The PDK used here is IHP SG13G2 with a modified .lib file: the timing, capacitance and power values were changed, while the .lef, .gds and wire RC files are unchanged. All results below are for the modified .lib, and differ from what the original PDK gives.

## src/rtl/mul_mdc_package.sv

```systemverilog
// Shared types and constants for the mul_mdc controller and its engine-side adapters.
package mul_mdc_package;

    localparam int MUL_MDC_CNT_LEN = 1024;

    typedef enum logic [1:0] {
        KA_IDLE,
        KA_START,
        KA_RUN,
        KA_DONE
    } state_kernel_adapter_t;

    // Adapter-to-kernel handshake bundle.
    typedef struct packed {
        logic ap_start;
    } ctrl_kernel_adapter_t;

    // Kernel-to-adapter status bundle.
    typedef struct packed {
        logic ap_done;
        logic ap_idle;
        logic ap_ready;
    } flags_kernel_adapter_t;

endpackage

```

## src/rtl/mul_mdc_beat_counter.sv

```systemverilog
// Saturating beat counter with a latched per-job limit and a sticky overflow flag.
module mul_mdc_beat_counter #(
    parameter int CNT_W = 11
) (
    input  logic             clk_i,
    input  logic             clear_i,
    input  logic             load_i,
    input  logic [CNT_W-1:0] limit_i,
    input  logic             inc_i,
    output logic [CNT_W-1:0] cnt_o,
    output logic             at_limit_next_o,
    output logic             overflow_o
);

    logic [CNT_W-1:0] limit_q;
    logic [CNT_W-1:0] cnt_next;
    logic             overflow_next;

    // NOTE: every comb output gets a default first so no path can infer a latch.
    always_comb begin
        cnt_next      = cnt_o;
        overflow_next = overflow_o;
        if (load_i) begin
            cnt_next      = '0;
            overflow_next = 1'b0;
        end else if (inc_i) begin
            if (cnt_o >= limit_q) begin
                overflow_next = 1'b1;
            end else begin
                cnt_next = cnt_o + 1'b1;
            end
        end
    end

    // Looks ahead so the FSM can finish on the same cycle as the last beat.
    assign at_limit_next_o = (cnt_next >= limit_q);

    // NOTE: sequential state uses non-blocking assignments only.
    always_ff @(posedge clk_i) begin
        if (clear_i) begin
            cnt_o      <= '0;
            overflow_o <= 1'b0;
            limit_q    <= '0;
        end else begin
            cnt_o      <= cnt_next;
            overflow_o <= overflow_next;
            if (load_i) begin
                limit_q <= limit_i;
            end
        end
    end

endmodule

```

## src/rtl/mul_mdc_kernel_adapter.sv

```systemverilog
// Engine-side responder: runs the ap_* handshake for one kernel job and counts output beats.
module mul_mdc_kernel_adapter
    import mul_mdc_package::*;
#(
    parameter  int CNT_LEN = MUL_MDC_CNT_LEN,
    localparam int CNT_W   = $clog2(CNT_LEN) + 1
) (
    input  logic             clk_i,
    input  logic             rst_i,
    input  logic             clear_i,
    input  logic             enable_i,
    input  logic             start_i,
    input  logic [CNT_W-1:0] cnt_limit_i,
    output logic             ap_start_o,
    input  logic             ap_done_i,
    input  logic             ap_idle_i,
    input  logic             ap_ready_i,
    input  logic             d_valid_i,
    input  logic             d_ready_i,
    output logic [CNT_W-1:0] cnt_o,
    output logic             done_o,
    output logic             ready_o,
    output logic             overflow_o
);

    state_kernel_adapter_t state_q, state_d;
    ctrl_kernel_adapter_t  kctrl_q, kctrl_d;
    flags_kernel_adapter_t kflags;

    logic sync_clr;
    logic job_load;
    logic in_job;
    logic beat;
    logic at_limit_next;
    logic kdone_q, kdone_d;
    logic done_d;

    assign kflags   = '{ap_done: ap_done_i, ap_idle: ap_idle_i, ap_ready: ap_ready_i};
    assign sync_clr = rst_i | clear_i;

    assign job_load = enable_i & (state_q == KA_IDLE) & start_i & kflags.ap_idle;
    assign in_job   = (state_q == KA_START) | (state_q == KA_RUN);
    assign beat     = d_valid_i & d_ready_i & enable_i & in_job;

    // Kernel done is sticky for the job, since beats may still be draining.
    always_comb begin
        kdone_d = kdone_q;
        if (job_load) begin
            kdone_d = 1'b0;
        end else if (enable_i && in_job && kflags.ap_done) begin
            kdone_d = 1'b1;
        end
    end

    mul_mdc_beat_counter #(
        .CNT_W(CNT_W)
    ) u_beat_counter (
        .clk_i          (clk_i),
        .clear_i        (sync_clr),
        .load_i         (job_load),
        .limit_i        (cnt_limit_i),
        .inc_i          (beat),
        .cnt_o          (cnt_o),
        .at_limit_next_o(at_limit_next),
        .overflow_o     (overflow_o)
    );

    always_ff @(posedge clk_i) begin
        if (sync_clr) begin
            state_q <= KA_IDLE;
            kctrl_q <= '0;
            kdone_q <= 1'b0;
            done_o  <= 1'b0;
        end else begin
            state_q <= state_d;
            kctrl_q <= kctrl_d;
            kdone_q <= kdone_d;
            done_o  <= done_d;
        end
    end

    always_comb begin
        state_d = state_q;
        if (enable_i) begin
            case (state_q)
                KA_IDLE:  if (job_load) state_d = KA_START;
                KA_START: if (kflags.ap_ready) state_d = KA_RUN;
                KA_RUN:   if (kdone_d && at_limit_next) state_d = KA_DONE;
                KA_DONE:  state_d = KA_IDLE;
                default:  state_d = KA_IDLE;
            endcase
        end
    end

    // Outputs are registered from the next state; a stall in KA_DONE must not stretch the pulse.
    always_comb begin
        kctrl_d          = '0;
        kctrl_d.ap_start = (state_d == KA_START);
        done_d           = (state_d == KA_DONE) && (state_q != KA_DONE);
    end

    assign ap_start_o = kctrl_q.ap_start;
    assign ready_o    = (state_q == KA_IDLE) & kflags.ap_idle;

endmodule
```

## config.mk

```make
export PLATFORM = ihp-sg13g2
export DESIGN_NAME = mul_mdc_kernel_adapter
export DESIGN_NICKNAME = d
export VERILOG_FILES = /design/src/rtl/mul_mdc_package.sv /design/src/rtl/mul_mdc_beat_counter.sv /design/src/rtl/mul_mdc_kernel_adapter.sv
export SDC_FILE = /design/constraint.sdc
export NUM_CORES = 1
export LEC_CHECK = 0
export CORE_MARGIN = 20
export CORE_UTILIZATION = 35
export DETAILED_ROUTE_END_ITERATION = 8
export DONT_BUFFER_PORTS = 1
export GPL_TIMING_DRIVEN = 0
export HOLD_SLACK_MARGIN = 0.05
export LIB_FILES = /design/modified/sg13g2_stdcell_typ_1p20V_25C.lib
export PLACE_DENSITY = 0.6
export SETUP_SLACK_MARGIN = 0.5
export SLEW_MARGIN = 10
export SYNTH_ARGS = -nofsm -noshare
export SYNTH_HDL_FRONTEND = slang
export SYNTH_SLANG_ARGS = --single-unit
```

## constraint.sdc

```tcl
create_clock -name clk_i -period 3.5 [get_ports clk_i]
set_input_delay 0.35 -clock clk_i [delete_from_list [all_inputs] [get_ports clk_i]]
set_output_delay 0.35 -clock clk_i [all_outputs]
set_load 0.02 [all_outputs]
```

## ihp-sg13g2_excerpts/config.mk

```make
# From ihp-sg13g2/config.mk (excerpt)
# A value set with ?= is a default, which the design's own settings replace.
export DONT_USE_CELLS += \
sg13g2_lgcp_1 \
sg13g2_sighold \
sg13g2_slgcp_1 \
sg13g2_dfrbp_2
export IO_PLACER_V ?= Metal2
export IO_PLACER_H ?= Metal3
export CORE_MARGIN ?= 17.5
export PLACE_DENSITY ?= 0.65
export MIN_ROUTING_LAYER    ?= Metal2
export MAX_ROUTING_LAYER    ?= Metal5
```

## ihp-sg13g2_excerpts/tech.lef

```lef
# From ihp-sg13g2/lef/sg13g2_tech.lef (excerpt)
LAYER Metal1
  TYPE ROUTING ;
  DIRECTION HORIZONTAL ;
  PITCH 0.42 ;
  WIDTH 0.16 ;
END Metal1
LAYER Metal2
  TYPE ROUTING ;
  DIRECTION VERTICAL ;
  PITCH 0.48 ;
  WIDTH 0.20 ;
END Metal2
LAYER Metal3
  TYPE ROUTING ;
  DIRECTION HORIZONTAL ;
  PITCH 0.42 ;
  WIDTH 0.20 ;
END Metal3
LAYER Metal4
  TYPE ROUTING ;
  DIRECTION VERTICAL ;
  PITCH 0.48 ;
  WIDTH 0.20 ;
END Metal4
LAYER Metal5
  TYPE ROUTING ;
  DIRECTION HORIZONTAL ;
  PITCH 0.42 ;
  WIDTH 0.20 ;
END Metal5
# From ihp-sg13g2/lef/sg13g2_stdcell.lef (excerpt)
SITE CoreSite
  CLASS CORE ;
  SIZE 0.48 BY 3.78 ;
END CoreSite
```

## ihp-sg13g2_excerpts/setRC.tcl

```tcl
# From ihp-sg13g2/setRC.tcl (excerpt)
# kohm/um and pF/um, for estimates until the routed wires are extracted.
set_layer_rc -layer Metal2 -resistance 2.53519E-03 -capacitance 1.69121E-04
set_layer_rc -layer Metal3 -resistance 1.54329E-03 -capacitance 1.82832E-04
set_layer_rc -layer Metal4 -resistance 6.31424E-04 -capacitance 1.66454E-04
set_layer_rc -layer Metal5 -resistance 6.84051E-04 -capacitance 8.57431E-05
set_wire_rc -signal -resistance 2.07259E-03 -capacitance 1.73072E-04
set_wire_rc -clock -resistance 2.48603E-03 -capacitance 1.44812E-04
```

## ihp-sg13g2_excerpts/modified/cells.lib

```liberty
/* modified .lib: these are not the original PDK's values */
/* An excerpt, not the whole library; the values are the modified ones that the flow read. It holds,
   for a selection of cell families, the type with the most instances after synthesis of run 1. Some
   cells of the worst setup path after synthesis of run 1 are included. Some of that path's arcs
   have their delay table, with only the index points near the path's slews and loads. Where several
   tables fit an arc's edges, the slowest sets its delay; tables that set no delay on this path are
   left out. Further tables are examples, with their first few index points only. Everything else is
   left out. */
/* /design/modified/sg13g2_stdcell_typ_1p20V_25C.lib (modified) */
library (sg13g2_stdcell_typ_1p20V_25C) {
  delay_model : table_lookup;
  capacitive_load_unit (1,pf);
  leakage_power_unit : "1pW";
  time_unit : "1ns";
  voltage_unit : "1V";
  nom_voltage : 1.2;
  power_lut_template (POWER_7x7ds1) {
    variable_1 : input_transition_time;
    variable_2 : total_output_net_capacitance;
  }
  lu_table_template (TIMING_DELAY_7x7ds1) {
    variable_1 : input_net_transition;
    variable_2 : total_output_net_capacitance;
  }
  power_lut_template (passive_POWER_7x1ds1) {
    variable_1 : input_transition_time;
  }
  cell (sg13g2_a21oi_1) {
    area : 9.072;
    cell_leakage_power : 82.4234;
    pin (Y) {
      direction : "output";
      function : "!((A1*A2)+B1)";
      internal_power () {
        related_pin : "B1";
        rise_power (POWER_7x7ds1) {
          index_1 ("0.0186, 0.0966, 0.174");
          index_2 ("0.001, 0.0234, 0.039");
          values ( \
            "0.00240321, 0.0028827, 0.00283847", \
            "0.00233951, 0.00261601, 0.00266748", \
            "0.00250454, 0.00253398, 0.00259774" \
          );
        }
      }
    }
    pin (A1) {
      direction : "input";
      capacitance : 0.00319476;
    }
    pin (A2) {
      direction : "input";
      capacitance : 0.00323246;
    }
    pin (B1) {
      direction : "input";
      capacitance : 0.00305099;
    }
  }
  cell (sg13g2_a221oi_1) {
    area : 14.5152;
    pin (Y) {
      direction : "output";
      function : "!((A1*A2)+(B1*B2)+C1)";
      timing () {
        related_pin : "B2";
        timing_sense : negative_unate;
        timing_type : combinational;
        when : "(A1 * !A2 * B1 * !C1)";
        cell_rise (TIMING_DELAY_7x7ds1) {
          index_1 ("0.0186, 0.0966");
          index_2 ("0.001, 0.0234, 0.039");
          values ( \
            "0.13095, 0.374418, 0.541867", \
            "0.166246, 0.41186, 0.579715" \
          );
        }
      }
    }
    pin (A1) {
      direction : "input";
      capacitance : 0.00314454;
    }
    pin (A2) {
      direction : "input";
      capacitance : 0.00318262;
    }
    pin (B1) {
      direction : "input";
      capacitance : 0.0031;
    }
    pin (B2) {
      direction : "input";
      capacitance : 0.00320183;
    }
    pin (C1) {
      direction : "input";
      capacitance : 0.00302725;
    }
  }
  cell (sg13g2_and2_1) {
    area : 9.072;
    cell_leakage_power : 116.969;
    pin (X) {
      direction : "output";
      function : "(A*B)";
      timing () {
        related_pin : "A";
        timing_sense : positive_unate;
        timing_type : combinational;
        cell_rise (TIMING_DELAY_7x7ds1) {
          index_1 ("0.0186, 0.0966");
          index_2 ("0.001, 0.0234, 0.039");
          values ( \
            "0.0649715, 0.13238, 0.175209", \
            "0.0965175, 0.16488, 0.207635" \
          );
        }
      }
    }
    pin (A) {
      direction : "input";
      capacitance : 0.00350873;
    }
    pin (B) {
      direction : "input";
      capacitance : 0.00349985;
    }
  }
  cell (sg13g2_buf_1) {
    area : 7.2576;
    cell_leakage_power : 109.214;
    pin (X) {
      direction : "output";
      function : "A";
      timing () {
        related_pin : "A";
        timing_sense : positive_unate;
        timing_type : combinational;
        cell_rise (TIMING_DELAY_7x7ds1) {
          index_1 ("0.0186, 0.0966, 0.174");
          index_2 ("0.001, 0.0234");
          values ( \
            "0.0760424, 0.176432", \
            "0.126951, 0.228319", \
            "0.158796, 0.261292" \
          );
        }
      }
    }
    pin (A) {
      direction : "input";
      capacitance : 0.0026029;
    }
  }
  cell (sg13g2_dfrbpq_1) {
    area : 48.9888;
    cell_leakage_power : 362.466;
    pin (Q) {
      direction : "output";
      function : "IQ";
      timing () {
        related_pin : "CLK";
        timing_sense : non_unate;
        timing_type : rising_edge;
        cell_rise (TIMING_DELAY_7x7ds1) {
          index_1 ("0.0186, 0.0966");
          index_2 ("0.001, 0.0234");
          values ( \
            "0.243847, 0.345627", \
            "0.302457, 0.405135" \
          );
        }
      }
    }
    pin (CLK) {
      direction : "input";
      capacitance : 0.00373907;
      internal_power () {
        rise_power (passive_POWER_7x1ds1) {
          index_1 ("0.0186, 0.0966");
          values ( \
            "0.0148027, 0.0142851" \
          );
        }
      }
    }
    pin (D) {
      direction : "input";
      capacitance : 0.00191649;
    }
    pin (RESET_B) {
      direction : "input";
      capacitance : 0.00686699;
    }
    ff (IQ,IQN) {
      clear : "RESET_B'";
      clocked_on : "CLK";
      next_state : "D";
    }
  }
  cell (sg13g2_inv_1) {
    area : 5.4432;
    cell_leakage_power : 47.2524;
    pin (Y) {
      direction : "output";
      function : "!(A)";
      timing () {
        related_pin : "A";
        timing_sense : negative_unate;
        timing_type : combinational;
        cell_rise (TIMING_DELAY_7x7ds1) {
          index_1 ("0.0186, 0.0966, 0.174");
          index_2 ("0.001, 0.0234, 0.039");
          values ( \
            "0.0230325, 0.0950845, 0.143513", \
            "0.0446134, 0.142664, 0.193023", \
            "0.0553944, 0.180354, 0.236585" \
          );
        }
      }
    }
    pin (A) {
      direction : "input";
      capacitance : 0.00298215;
    }
  }
  cell (sg13g2_mux2_1) {
    area : 18.144;
    cell_leakage_power : 327.631;
    pin (X) {
      direction : "output";
      function : "(!S*A0)+(S*A1)";
      timing () {
        related_pin : "A0";
        timing_sense : positive_unate;
        timing_type : combinational;
        cell_rise (TIMING_DELAY_7x7ds1) {
          index_1 ("0.0186, 0.0966, 0.174");
          index_2 ("0.001, 0.0234");
          values ( \
            "0.143083, 0.270982", \
            "0.207401, 0.335903", \
            "0.251169, 0.381288" \
          );
        }
      }
    }
    pin (A0) {
      direction : "input";
      capacitance : 0.00272494;
    }
    pin (A1) {
      direction : "input";
      capacitance : 0.00282692;
    }
    pin (S) {
      direction : "input";
      capacitance : 0.0049493;
    }
  }
  cell (sg13g2_nand2_1) {
    area : 7.2576;
    cell_leakage_power : 73.9335;
    pin (Y) {
      direction : "output";
      function : "!(A*B)";
      internal_power () {
        related_pin : "B";
        rise_power (POWER_7x7ds1) {
          index_1 ("0.0186, 0.0966, 0.174");
          index_2 ("0.001, 0.0234, 0.039");
          values ( \
            "0.00186061, 0.00200133, 0.00197779", \
            "0.0017151, 0.00187149, 0.00187645", \
            "0.00182606, 0.00181267, 0.00184806" \
          );
        }
      }
    }
    pin (A) {
      direction : "input";
      capacitance : 0.00279935;
    }
    pin (B) {
      direction : "input";
      capacitance : 0.00288878;
    }
  }
  cell (sg13g2_nand3_1) {
    area : 9.072;
    pin (Y) {
      direction : "output";
      function : "!(A*B*C)";
      timing () {
        related_pin : "C";
        timing_sense : negative_unate;
        timing_type : combinational;
        cell_fall (TIMING_DELAY_7x7ds1) {
          index_1 ("0.0966, 0.174, 0.3294, 0.6408");
          index_2 ("0.001, 0.0234");
          values ( \
            "0.119366, 0.322219", \
            "0.14384, 0.360264", \
            "0.177479, 0.425418", \
            "0.22137, 0.533333" \
          );
        }
      }
    }
    pin (A) {
      direction : "input";
      capacitance : 0.00279338;
    }
    pin (B) {
      direction : "input";
      capacitance : 0.00291921;
    }
    pin (C) {
      direction : "input";
      capacitance : 0.00288979;
    }
  }
  cell (sg13g2_nor2_1) {
    area : 7.2576;
    cell_leakage_power : 59.7049;
    pin (Y) {
      direction : "output";
      function : "!(A+B)";
    }
    pin (A) {
      direction : "input";
      capacitance : 0.0035576;
    }
    pin (B) {
      direction : "input";
      capacitance : 0.0034153;
    }
  }
  cell (sg13g2_nor3_2) {
    area : 16.3296;
    pin (Y) {
      direction : "output";
      function : "!(A+B+C)";
      timing () {
        related_pin : "B";
        timing_sense : negative_unate;
        timing_type : combinational;
        cell_rise (TIMING_DELAY_7x7ds1) {
          index_1 ("0.174, 0.3294");
          index_2 ("0.001, 0.0468, 0.078");
          values ( \
            "0.103805, 0.324675, 0.46273", \
            "0.121817, 0.374676, 0.516109" \
          );
        }
      }
    }
    pin (A) {
      direction : "input";
      capacitance : 0.00673884;
    }
    pin (B) {
      direction : "input";
      capacitance : 0.00672961;
    }
    pin (C) {
      direction : "input";
      capacitance : 0.00651906;
    }
  }
  cell (sg13g2_o21ai_1) {
    area : 9.072;
    cell_leakage_power : 111.443;
    pin (Y) {
      direction : "output";
      function : "!((A1+A2)*B1)";
      timing () {
        related_pin : "A1";
        timing_sense : negative_unate;
        timing_type : combinational;
        cell_rise (TIMING_DELAY_7x7ds1) {
          index_1 ("0.0186, 0.0966");
          index_2 ("0.001, 0.0234, 0.039");
          values ( \
            "0.0895676, 0.29966, 0.443519", \
            "0.127767, 0.343083, 0.48732" \
          );
        }
      }
    }
    pin (A1) {
      direction : "input";
      capacitance : 0.0034727;
    }
    pin (A2) {
      direction : "input";
      capacitance : 0.00344082;
    }
    pin (B1) {
      direction : "input";
      capacitance : 0.00330592;
    }
  }
  cell (sg13g2_or2_1) {
    area : 9.072;
    cell_leakage_power : 160.853;
    pin (X) {
      direction : "output";
      function : "(A+B)";
    }
    pin (A) {
      direction : "input";
      capacitance : 0.00306125;
    }
    pin (B) {
      direction : "input";
      capacitance : 0.00284843;
    }
  }
  cell (sg13g2_or4_1) {
    area : 14.5152;
    pin (X) {
      direction : "output";
      function : "(A+B+C+D)";
      timing () {
        related_pin : "B";
        timing_sense : positive_unate;
        timing_type : combinational;
        cell_fall (TIMING_DELAY_7x7ds1) {
          index_1 ("0.0186, 0.0966");
          index_2 ("0.001, 0.0234");
          values ( \
            "0.232096, 0.34337", \
            "0.266049, 0.377524" \
          );
        }
      }
    }
    pin (A) {
      direction : "input";
      capacitance : 0.00320893;
    }
    pin (B) {
      direction : "input";
      capacitance : 0.00309647;
    }
    pin (C) {
      direction : "input";
      capacitance : 0.00305584;
    }
    pin (D) {
      direction : "input";
      capacitance : 0.00295404;
    }
  }
  cell (sg13g2_tiehi) {
    area : 7.2576;
    cell_leakage_power : 50.5175;
    pin (L_HI) {
      direction : "output";
      function : "1";
    }
  }
  cell (sg13g2_xnor2_1) {
    area : 14.5152;
    cell_leakage_power : 161.657;
    pin (Y) {
      direction : "output";
      function : "!(A^B)";
      timing () {
        related_pin : "B";
        timing_sense : positive_unate;
        timing_type : combinational;
        when : "A";
        cell_fall (TIMING_DELAY_7x7ds1) {
          index_1 ("0.174, 0.3294");
          index_2 ("0.001, 0.0234, 0.039");
          values ( \
            "0.217062, 0.382048, 0.493095", \
            "0.268926, 0.438504, 0.549268" \
          );
        }
      }
    }
    pin (A) {
      direction : "input";
      capacitance : 0.00517205;
    }
    pin (B) {
      direction : "input";
      capacitance : 0.00468125;
    }
  }
}
```

# results with the modified .lib
# Word level (Yosys, flattened, before mapping)
# Cells that the tools add are included.
# W data, S select, Z words.
[word_totals]
ff_bits = 28
word_cells = 42
output_inout_bits = 15
in_bits = 21
[classes]
n_reduce_logical = 7
n_mux = 10
eq_ne = 6
n_lt_le_gt_ge = 2
add_sub_neg = 1
bitwise_logic = 9
[op_table]
columns = ["cell", "count"]
rows = [
  ["$mux W11", 3],
  ["$ge A11 B11 Y1", 2],
  ["$add A11 B1 Y11 const B", 1],
  ["$mux W2", 4],
  ["$pmux W2 S4", 1],
  ["$and A1 B1 Y1", 7],
  ["$eq A2 B2 Y1 const B", 3],
  ["$eq A2 B1 Y1 const B", 2],
  ["$logic_and A1 B1 Y1", 4],
  ["$logic_not A2 Y1", 1],
  ["$mux W1", 2],
  ["$ne A2 B2 Y1 const B", 1],
  ["$or A1 B1 Y1", 2],
  ["$reduce_and A2 Y1", 1],
  ["$reduce_or A2 Y1", 1],
]

# Logic depth before layout (Yosys ltp)
# Gate-level depths: netlist of run 1.
[logic_depth]
depth_word = 12
mapped_depth = 12
ltp_nobuf = 10

# Modules after synthesis
# A second synthesis of run 1 with hierarchy kept.
[unflattened]
cells_unflattened = 228
hier_area_um2 = 3191.5
[modules_own_cells]
columns = ["mod", "instances", "seq_area_each_um2", "area_each_um2", "cells_per_inst"]
rows = [
  ["mul_mdc_beat_counter", 1, 1126.7, 2685.3, 194],
  ["mul_mdc_kernel_adapter", 1, 244.9, 506.2, 34],
]

# Least setup slack after synthesis of run 1
# OpenSTA, ideal clock, no wires.
[synth_timing]
kind = "flip-flop to flip-flop"
startpoint = "register state_q[1]"
endpoint = "register done_o"
setup_ns = 0.203
period_less_slack_ns = 2.624
path_stages_with_launch = 11
n_path_buf = 0
slack_ns = 0.876
t_arrival_ns = 2.421
path_cell_list = "dfrbpq_1 > nor2b_2 > nand2b_2 > nand4_1 > nor3_2 > nand3_1 > xnor2_1 > a21o_1 > or4_1 > a221oi_1 > nor3_1"
[synth_between]
elab_chain_len = 12
elab_cells_between_ends = 25
classes_between = "1 x order compare; 5 x eq/ne; 9 x mux; 5 x bitwise; 5 x reduce/logical"
[synth_lines]
columns = ["element", "line", "source"]
rows = [
  ["start: declaration", "mul_mdc_kernel_adapter.sv:26", "state_kernel_adapter_t state_q, state_d;"],
  ["start signal: assignment", "mul_mdc_kernel_adapter.sv:75", "state_q <= state_d;"],
  ["$eq A2 B1 Y1, or another cell as far along", "mul_mdc_kernel_adapter.sv:42, mul_mdc_kernel_adapter.sv:85", ""],
  ["$or A1 B1 Y1 or $and A1 B1 Y1 (tied branches)", "mul_mdc_kernel_adapter.sv:42, mul_mdc_kernel_adapter.sv:41", ""],
  ["$and A1 B1 Y1, or another cell as far along", "mul_mdc_kernel_adapter.sv:43", "assign beat = d_valid_i & d_ready_i & enable_i & in_job;"],
  ["$mux W11, or another cell as far along", "mul_mdc_beat_counter.sv:26", "end else if (inc_i) begin"],
  ["$mux W11 or $mux W1 (tied branches)", "mul_mdc_beat_counter.sv:23, mul_mdc_kernel_adapter.sv:50", ""],
  ["$ge A11 B11 Y1 or $mux W1 (tied branches)", "mul_mdc_beat_counter.sv:36, mul_mdc_kernel_adapter.sv:48", ""],
  ["$logic_and A1 B1 Y1", "mul_mdc_kernel_adapter.sv:88", "KA_RUN: if (kdone_d && at_limit_next) state_d = KA_DONE;"],
  ["$mux W2", "mul_mdc_kernel_adapter.sv:88", ""],
  ["$pmux W2 S4", "mul_mdc_kernel_adapter.sv:85", "case (state_q)"],
  ["$mux W2", "mul_mdc_kernel_adapter.sv:84", "if (enable_i) begin"],
  ["$eq A2 B2 Y1", "mul_mdc_kernel_adapter.sv:99", "done_d = (state_d == KA_DONE) && (state_q != KA_DONE);"],
  ["$logic_and A1 B1 Y1 (*)", "mul_mdc_kernel_adapter.sv:99", ""],
  ["end signal: assignment", "mul_mdc_kernel_adapter.sv:78", "done_o <= done_d;"],
  ["end: declaration", "mul_mdc_kernel_adapter.sv:21", "output logic done_o,"],
]
# Mark *: on every way between the ends. The rest lies on a longest branch, timed or not.
# A chain may end at the register's enable or synchronous reset.

# Worst setup path after layout of run 1
[layout_timing]
startpoint = "register u_beat_counter.cnt_o[1]"
endpoint = "register done_o"
[layout_between]
elab_chain_len = 11
elab_cells_between_ends = 12
classes_between = "1 x add/sub; 2 x order compare; 1 x eq/ne; 6 x mux; 2 x reduce/logical"
[layout_lines]
columns = ["element", "line", "source"]
rows = [
  ["start: declaration", "mul_mdc_beat_counter.sv:10", "output logic [CNT_W-1:0] cnt_o,"],
  ["start signal: assignment", "mul_mdc_beat_counter.sv:45", "cnt_o <= cnt_next;"],
  ["$add A11 B1 Y11 or $ge A11 B11 Y1 (tied branches)", "mul_mdc_beat_counter.sv:30, mul_mdc_beat_counter.sv:27", ""],
  ["$mux W11", "mul_mdc_beat_counter.sv:27", "if (cnt_o >= limit_q) begin"],
  ["$mux W11 (*)", "mul_mdc_beat_counter.sv:26", ""],
  ["$mux W11 (*)", "mul_mdc_beat_counter.sv:23", "if (load_i) begin"],
  ["$ge A11 B11 Y1 (*)", "mul_mdc_beat_counter.sv:36", "assign at_limit_next_o = (cnt_next >= limit_q);"],
  ["$logic_and A1 B1 Y1 (*)", "mul_mdc_kernel_adapter.sv:88", ""],
  ["$mux W2 (*)", "mul_mdc_kernel_adapter.sv:88", ""],
  ["$pmux W2 S4 (*)", "mul_mdc_kernel_adapter.sv:85", ""],
  ["$mux W2 (*)", "mul_mdc_kernel_adapter.sv:84", ""],
  ["$eq A2 B2 Y1 (*)", "mul_mdc_kernel_adapter.sv:99", ""],
  ["$logic_and A1 B1 Y1 (*)", "mul_mdc_kernel_adapter.sv:99", ""],
]
# Marks and branches as above.

# Cells and area after synthesis of run 1, for the excerpt's cell types
[synth_cells_by_type]
columns = ["cell", "count", "area_um2"]
rows = [
  ["nand2_1", 36, 261.3],
  ["dfrbpq_1", 28, 1371.7],
  ["nor2_1", 26, 188.7],
  ["a21oi_1", 21, 190.5],
  ["o21ai_1", 14, 127.0],
  ["inv_1", 10, 54.4],
  ["nand3_1", 9, 81.6],
  ["xnor2_1", 8, 116.1],
  ["a221oi_1", 6, 87.1],
  ["buf_1", 6, 43.5],
  ["and2_1", 5, 45.4],
  ["or2_1", 5, 45.4],
  ["mux2_1", 1, 18.1],
  ["nor3_2", 1, 16.3],
  ["or4_1", 1, 14.5],
  ["tiehi", 1, 7.3],
  ["other types (16)", 63, 693.0],
  ["all cells", 241, 3362.0],
]

# Worst setup path after synthesis of run 1, arc by arc
# OpenSTA, ideal clock, no wires.
[synth_launch]
kind = "flip-flop to flip-flop"
launch_clk_at_ns = 0.0000
[synth_arcs]
columns = ["cell", "arc", "edges", "input_transition_ns", "fanout", "load_pF", "arc_delay_ns", "t_out_ns"]
rows = [
  ["dfrbpq_1", "CLK to Q", "rise to rise", 0.0000, 6, 0.0221, 0.3258, 0.3258],
  ["nor2b_2", "B_N to Y", "rise to rise", 0.1534, 3, 0.0091, 0.1591, 0.4849],
  ["nand2b_2", "A_N to Y", "rise to rise", 0.0777, 2, 0.0062, 0.1520, 0.6369],
  ["nand4_1", "D to Y", "rise to fall", 0.0588, 4, 0.0171, 0.3247, 0.9616],
  ["nor3_2", "B to Y", "fall to rise", 0.3154, 7, 0.0212, 0.2302, 1.1918],
  ["nand3_1", "C to Y", "rise to fall", 0.1952, 2, 0.0076, 0.2134, 1.4052],
  ["xnor2_1", "B to Y", "fall to fall", 0.1897, 3, 0.0087, 0.2790, 1.6842],
  ["a21o_1", "A2 to X", "fall to fall", 0.1602, 1, 0.0030, 0.1900, 1.8743],
  ["or4_1", "B to X", "fall to fall", 0.0360, 1, 0.0031, 0.2503, 2.1246],
  ["a221oi_1", "B2 to Y", "fall to rise", 0.0548, 2, 0.0070, 0.2128, 2.3374],
  ["nor3_1", "A to Y", "rise to fall", 0.1918, 1, 0.0019, 0.0840, 2.4214],
]
[synth_path_end]
t_arrival_ns = 2.4214
t_required_ns = 3.2972
slack_ns = 0.8758

# results with the modified .lib
==> results.cfg, run 1 <==
[outcome]
status = finished clean

[min_path]
hold_depth = 2
hold_class = in -> reg
hold_path.startpoint = cnt_limit_i[6]
min_to = u_beat_counter.limit_q[6]

[power_and_ir_drop]
p_sw_mw = 0.1161
ir_worst_vdd_uv = 3871
combPwrFrac_pct = 7.5
p_total_mw = 0.7783
p_int_mw = 0.6620
pwr_density_cell_nw_per_um2 = 199.1
leakagePower_nw = 293.5
p_clk_share_pct = 18.0
swShare_pct = 14.91
pwr-share-seq_pct = 74.5

[worst_setup_path]
end_kind = flip-flop
r2r_cells = 12
cp_common_cell = a221oi_1
cp.arrival_ns = 3.11
crit_buf_inv = 2
crit_family = simple AND/OR/NAND/NOR gates
path_max_fanout = 8
cp_cell_sequence = nand2b_1 > a221oi_1 > nor4_2 > or3_2 > buf_8 > buf_1 > nand2_1 > mux2_1 > a21o_1 > or4_1 > a221oi_1 > nor3_1
ff2ff_setup_slack_ns = 0.55
startpoint_type = flip-flop
worstReg2RegStart = u_beat_counter.cnt_o[1]
r2r-end = done_o
slowest_stage = dfrbpq_2
cpPeakStageDelay_ns = 0.44
cp.required_ns = 3.66
critPathKind = reg -> reg

[logic_synthesis]
ys_seq_elements = 28
yosys.area.top_type_share_pct = 40.80
yosys.area.top_type = dfrbpq_1
avgSynthCellArea_um2 = 13.95
synthTopCellsByArea = dfrbpq_1 (41%), nand2_1 (7.8%), a21oi_1 (5.7%), nor2_1 (5.6%), o21ai_1 (3.8%)
ys_warn_count = 1
syn_inst = 241
synth_cell_types = 32
syn_area_um2 = 3362
yosysSeqAreaShare_pct = 40.80

[clock_tree]
cts_buffer_depth = 2
clkTransAtPathRegs_ns = 0.09
clk_latency_ns = 0.33
cts_tree = done
htreeDepth = 2
cts_sinks = 28
cts-buffers-inserted = 5
cts_root_buffer = buf_4

[die]
die_h_um = 138.0
taps = 0
initial_core_util_pct = 36.51
core_um2 = 9208
dieArea_um2 = 19050
die_x_um = 138.0
ios = 36
rows = 25

[layout]
nNetsFinal = 317
fill_cells = 599
final_common_cell = nand2_1
num_antenna_cells = 0
area_growth_pct = 16.30
register_area_um2 = 1393
multi_input_area_um2 = 1849
final_cell_mix = nand2_1 (36), tiehi (28), nor2_1 (26)
drive_gt1_share_pct = 10.54

[place]
dp_slack_ns = 0.2315
gp_congestion = 0.4955
port-buffer-count = 0
dp_hpwl_um = 5266

[sta]
drv_fanout = 0
finalSetupViolCount = 0
setup_slack_ns = 0.5455
worst_pin_slew_ns = 0.3963
finalHoldViolations = 0
timing.fmax_ghz = 0.3385
holdWs_ns = 0.1596
period_share_pct = 84.41
final.setup.tns_ns = 0
slew_viol_final = 0
rsz0062_at_grt = true
relSlewSlack_pct = 84.19
fin_skew_ns = 0.002401
min_period_ns = 2.955

[grt]
grt_max_degree = 9
grt_pass1_vias = 1777
grt_antenna_before_repair = 0
gr-usage-all-layers_pct = 4.935
gr-total-overflow = 0
grt_first_pass_wirelength_um = 10620

[drt]
dr.pass1.iters = 4
dr_total_vias = 1682
via_per_inst = 5.721
route.detailed.drc = 0
detail-route-antenna-nets = 0
wl_um = 6777
wl_per_cell_um = 23.05
drtIter0Drc = 54

[run]
cap_violations = 0
[final cells by class]
type | count | area share [%]
inverters | 10 | 1.392
flip-flops and latches | 28 | 35.64
multi-input cells | 193 | 47.29
repair buffers | 21 | 5.104
tie cells | 28 | 5.197
clock buffers | 5 | 1.856
plain buffers | 9 | 3.527
[sequential cells by signal, indices dropped and copies added, names as in the netlist]
signal	cells
u_beat_counter.limit_q	11
done_o	1
u_beat_counter.overflow_o	1
kdone_q	1
ap_start_o	1
u_beat_counter.cnt_o	11
state_q	2
[worst reg2reg max path: stages, from the launching register on]
cell      delay [ns]
dfrbpq_2        0.44
nand2b_1        0.18
a221oi_1        0.28
nor4_2          0.08
or3_2           0.26
buf_8           0.16
buf_1           0.13
nand2_1         0.13
mux2_1          0.39
a21o_1          0.16
or4_1           0.23
a221oi_1        0.24
nor3_1          0.10
[routing by layer]
metal / routed length, um / vias up / GRT usage [%]
Metal5: 0 / - / 0
Metal4: 158 / 0 / 0.1953
Metal3: 3183 / 28 / 8.682
Metal2: 3435 / 734 / 11.13
Metal1: - / 920 / -
[power groups by stage]
stage	Sequential (mW)	Combinational, mW	Clock (mW)
detailed placement	0.594	0.0402	0
finish	0.580	0.0582	0.140
global placement	0.594	0.0375	0
CTS	0.579	0.0416	0.145
floorplan	0.594	0.0305	0
global route	0.579	0.0635	0.155
[how the worst max path moves through the flow]
| stage | start | to | slack (ns) | cells past startpoint |
|---|---|---|---|---|
| 6_report | u_beat_counter.cnt_o[1] | done_o | 0.55 | 12 |
| 5_1_grt | u_beat_counter.cnt_o[1] | done_o | 0.41 | 12 |
| 4_1_cts | u_beat_counter.limit_q[5] | done_o | 0.52 | 13 |
| 3_5_place_dp | u_beat_counter.cnt_o[5] | done_o | 0.23 | 13 |
| 3_3_place_gp | state_q[1] | done_o | 0.31 | 10 |
| 2_1_floorplan | state_q[1] | done_o | 0.88 | 10 |
[through the flow]
| step | area, um^2 | util (%) | cells |
|---|---|---|---|
| 2_1_floorplan | 3558 | - | 268 |
| 3_3_place_gp | 3558 | 38.64 | 268 |
| 3_5_place_dp | 3609 | 39.19 | 275 |
| 4_1_cts | 3738 | 40.59 | 283 |
| 5_1_grt | 3910 | 42.46 | 294 |
| 6_report | 3910 | 42.46 | 294 |
[kinds of logic (layout without fill, tap and decap cells)]
kind of cell,count (synthesis),count (layout),share of synthesized area (%)
other cells,1,28,0.2159
mux,1,1,0.5397
flops,28,28,40.80
buf+inv,19,45,4.317
xor+xnor,12,12,5.181
simple gates,130,130,33.68
compound gates,50,50,15.27
[repair_timing]
| item | 4_1_cts | 5_1_grt |
|---|---|---|
| hold buffers | 0 | 0 |
| gates cloned | 0 | 0 |
| resized for setup | 12 | 9 |
| setup endpoints to repair | 2 | 2 |
| pin swaps | 3 | 12 |
| setup buffers | 3 | 11 |
[cell usage after synthesis]
cell	count
nor2b_2	1
dfrbpq_1	28
nand4_1	5
a22oi_1	3
mux2_1	1
xor2_1	4
buf_4	1
a21o_1	6
nand2b_1	12
inv_1	10
and2_1	5
tiehi	1
nand2b_2	2
and3_1	2
nor2b_1	12
nor2_1	26
nor3_2	1
buf_1	6
o21ai_1	14
nor4_2	1
or3_2	1
buf_8	1
nand2_1	36
a221oi_1	6
nor3_1	9
nor4_1	2
xnor2_1	8
or4_1	1
nand3_1	9
buf_2	1
or2_1	5
a21oi_1	21
Power figures use the tool's default switching activity.
==> inputs of run 2 (changes only) <==
Clock period 3.5 ns to 2.8 ns, I/O delays scaled along.
# results with the modified .lib
==> run 2 against run 1 <==
The run now ends with negative setup slack unresolved. Sequential power is 25% higher. Fmax is 2.8% higher. Clock power is 36% higher. Utilization is 2.0 points higher.
==> results.cfg, run 2 (synthesis gave the netlist of run 1 again) <==
[power_and_ir_drop]
leakagePower_nw = 287.5
pwr_density_cell_nw_per_um2 = 244.4
ir_worst_vdd_uv = 5769
p_total_mw = 1.001

[clock_tree]
clkTransAtPathRegs_ns = 0.09
cts_tree = done
htreeDepth = 2
cts_buffer_depth = 2
cts_sinks = 28
clk_latency_ns = 0.35
cts_root_buffer = buf_4
cts-buffers-inserted = 5

[grt]
grt_max_degree = 9
grt_first_pass_wirelength_um = 11180
grt_pass1_vias = 1752
gr-total-overflow = 0
grt_antenna_before_repair = 0
gr-usage-all-layers_pct = 5.335

[worst_setup_path]
end_kind = flip-flop
startpoint_type = flip-flop
path_max_fanout = 6
cp.required_ns = 2.96
cp.arrival_ns = 3.04
critPathKind = reg -> reg

[sta]
slew_viol_final = 0
rsz0062_at_grt = true
worst_pin_slew_ns = 0.3477
relSlewSlack_pct = 86.13
fin_skew_ns = 0.007974
finalSetupViolCount = 2
final.setup.tns_ns = -0.1362
min_period_ns = 2.873
period_share_pct = 102.6
finalHoldViolations = 0
timing.fmax_ghz = 0.3480
drv_fanout = 0
setup_slack_ns = -0.07325

[run]
cap_violations = 0

[die]
dieArea_um2 = 19050
die_x_um = 138.0
taps = 0
rows = 25
ios = 36
die_h_um = 138.0
core_um2 = 9208
initial_core_util_pct = 36.51

[drt]
route.detailed.drc = 0
dr.pass1.iters = 4
detail-route-antenna-nets = 0
dr_total_vias = 1758
via_per_inst = 5.726
wl_per_cell_um = 24.01
drtIter0Drc = 114
wl_um = 7370

[place]
gp_congestion = 0.5337
post_dp_cell_area_um2 = 3623
dp_hpwl_um = 5651
port-buffer-count = 0

[layout]
final_cell_mix = nand2_1 (33), tiehi (28), buf_1 (27)
nNetsFinal = 327
drive_gt1_share_pct = 14.98
final_area_um2 = 4095
final_common_cell = nand2_1
area_growth_pct = 21.80
reg_top3 = u_beat_counter.cnt_o: 11 flops, u_beat_counter.limit_q: 11 flops, state_q: 2 flops
num_antenna_cells = 0

[min_path]
hold_class = in -> reg

[outcome]
status = finished, violations left
violations = negative setup slack
-- run 2: per-layer routing --
| layer | vias up | global-route usage [%] | wire [um] |
|---|---|---|---|
| Metal1 | 947 | - | - |
| Metal3 | 46 | 8.317 | 3326 |
| Metal5 | - | 0 | 0 |
| Metal2 | 765 | 13.67 | 3875 |
| Metal4 | 0 | 0 | 168 |
-- run 2: where the power goes --
part	switching (mW)	internal [mW]
registers	0.00401	0.721
logic	0.0403	0.0441
clock network	0.106	0.0843
total	0.151	0.850
-- run 2: area by class of cell --
type,count,area (um^2)
fillers,590,5113
multi-input cells,193,1860
flip-flops and latches,28,1399
repair buffers,31,342.9
tie cells,28,203.2
plain buffers,9,139.7
clock buffers,8,94.35
inverters,10,56.25
-- run 2: timing repair --
action / CTS / global route
endpoints found under the hold margin: 0 / 2
pin swaps: 12 / 12
gates resized for setup: 19 / 13
endpoints found under the setup margin: 22 / 21
setup buffers: 16 / 6
hold buffers: 0 / 2
-- run 2: worst max-delay path: stages, from the launching register on --
cell	delay [ns]
dfrbpq_2	0.44
xnor2_1	0.23
nand4_1	0.25
or3_2	0.31
buf_8	0.15
buf_2	0.13
nand2_2	0.07
mux2_1	0.34
a21o_1	0.16
or4_1	0.28
a221oi_1	0.25
nor3_1	0.10
-- run 2: metrics by stage --
stage	std cells	util, %	setup slack (ns)	hold WS [ns]
finish	307	44.47	-0.07325	0.07998
global route	307	44.47	-0.2333	0.05014
global placement	268	38.80	-0.2478	0.4146
CTS	299	42.94	-0.1249	0.06136
detailed placement	275	39.35	-0.3418	0.4159
floorplan	268	-	0.3218	0.3998
-- run 2: path summary, 6_finish.rpt --
path                            slack [ns]  cells past startpoint                         to                     from
worst min register to register        0.45                      2                    kdone_q                  kdone_q
worst min-delay path                  0.08                      2  u_beat_counter.limit_q[5]           cnt_limit_i[5]
worst max register to register       -0.07                     11                     done_o  u_beat_counter.cnt_o[8]
worst max-delay path                 -0.07                     11                     done_o  u_beat_counter.cnt_o[8]
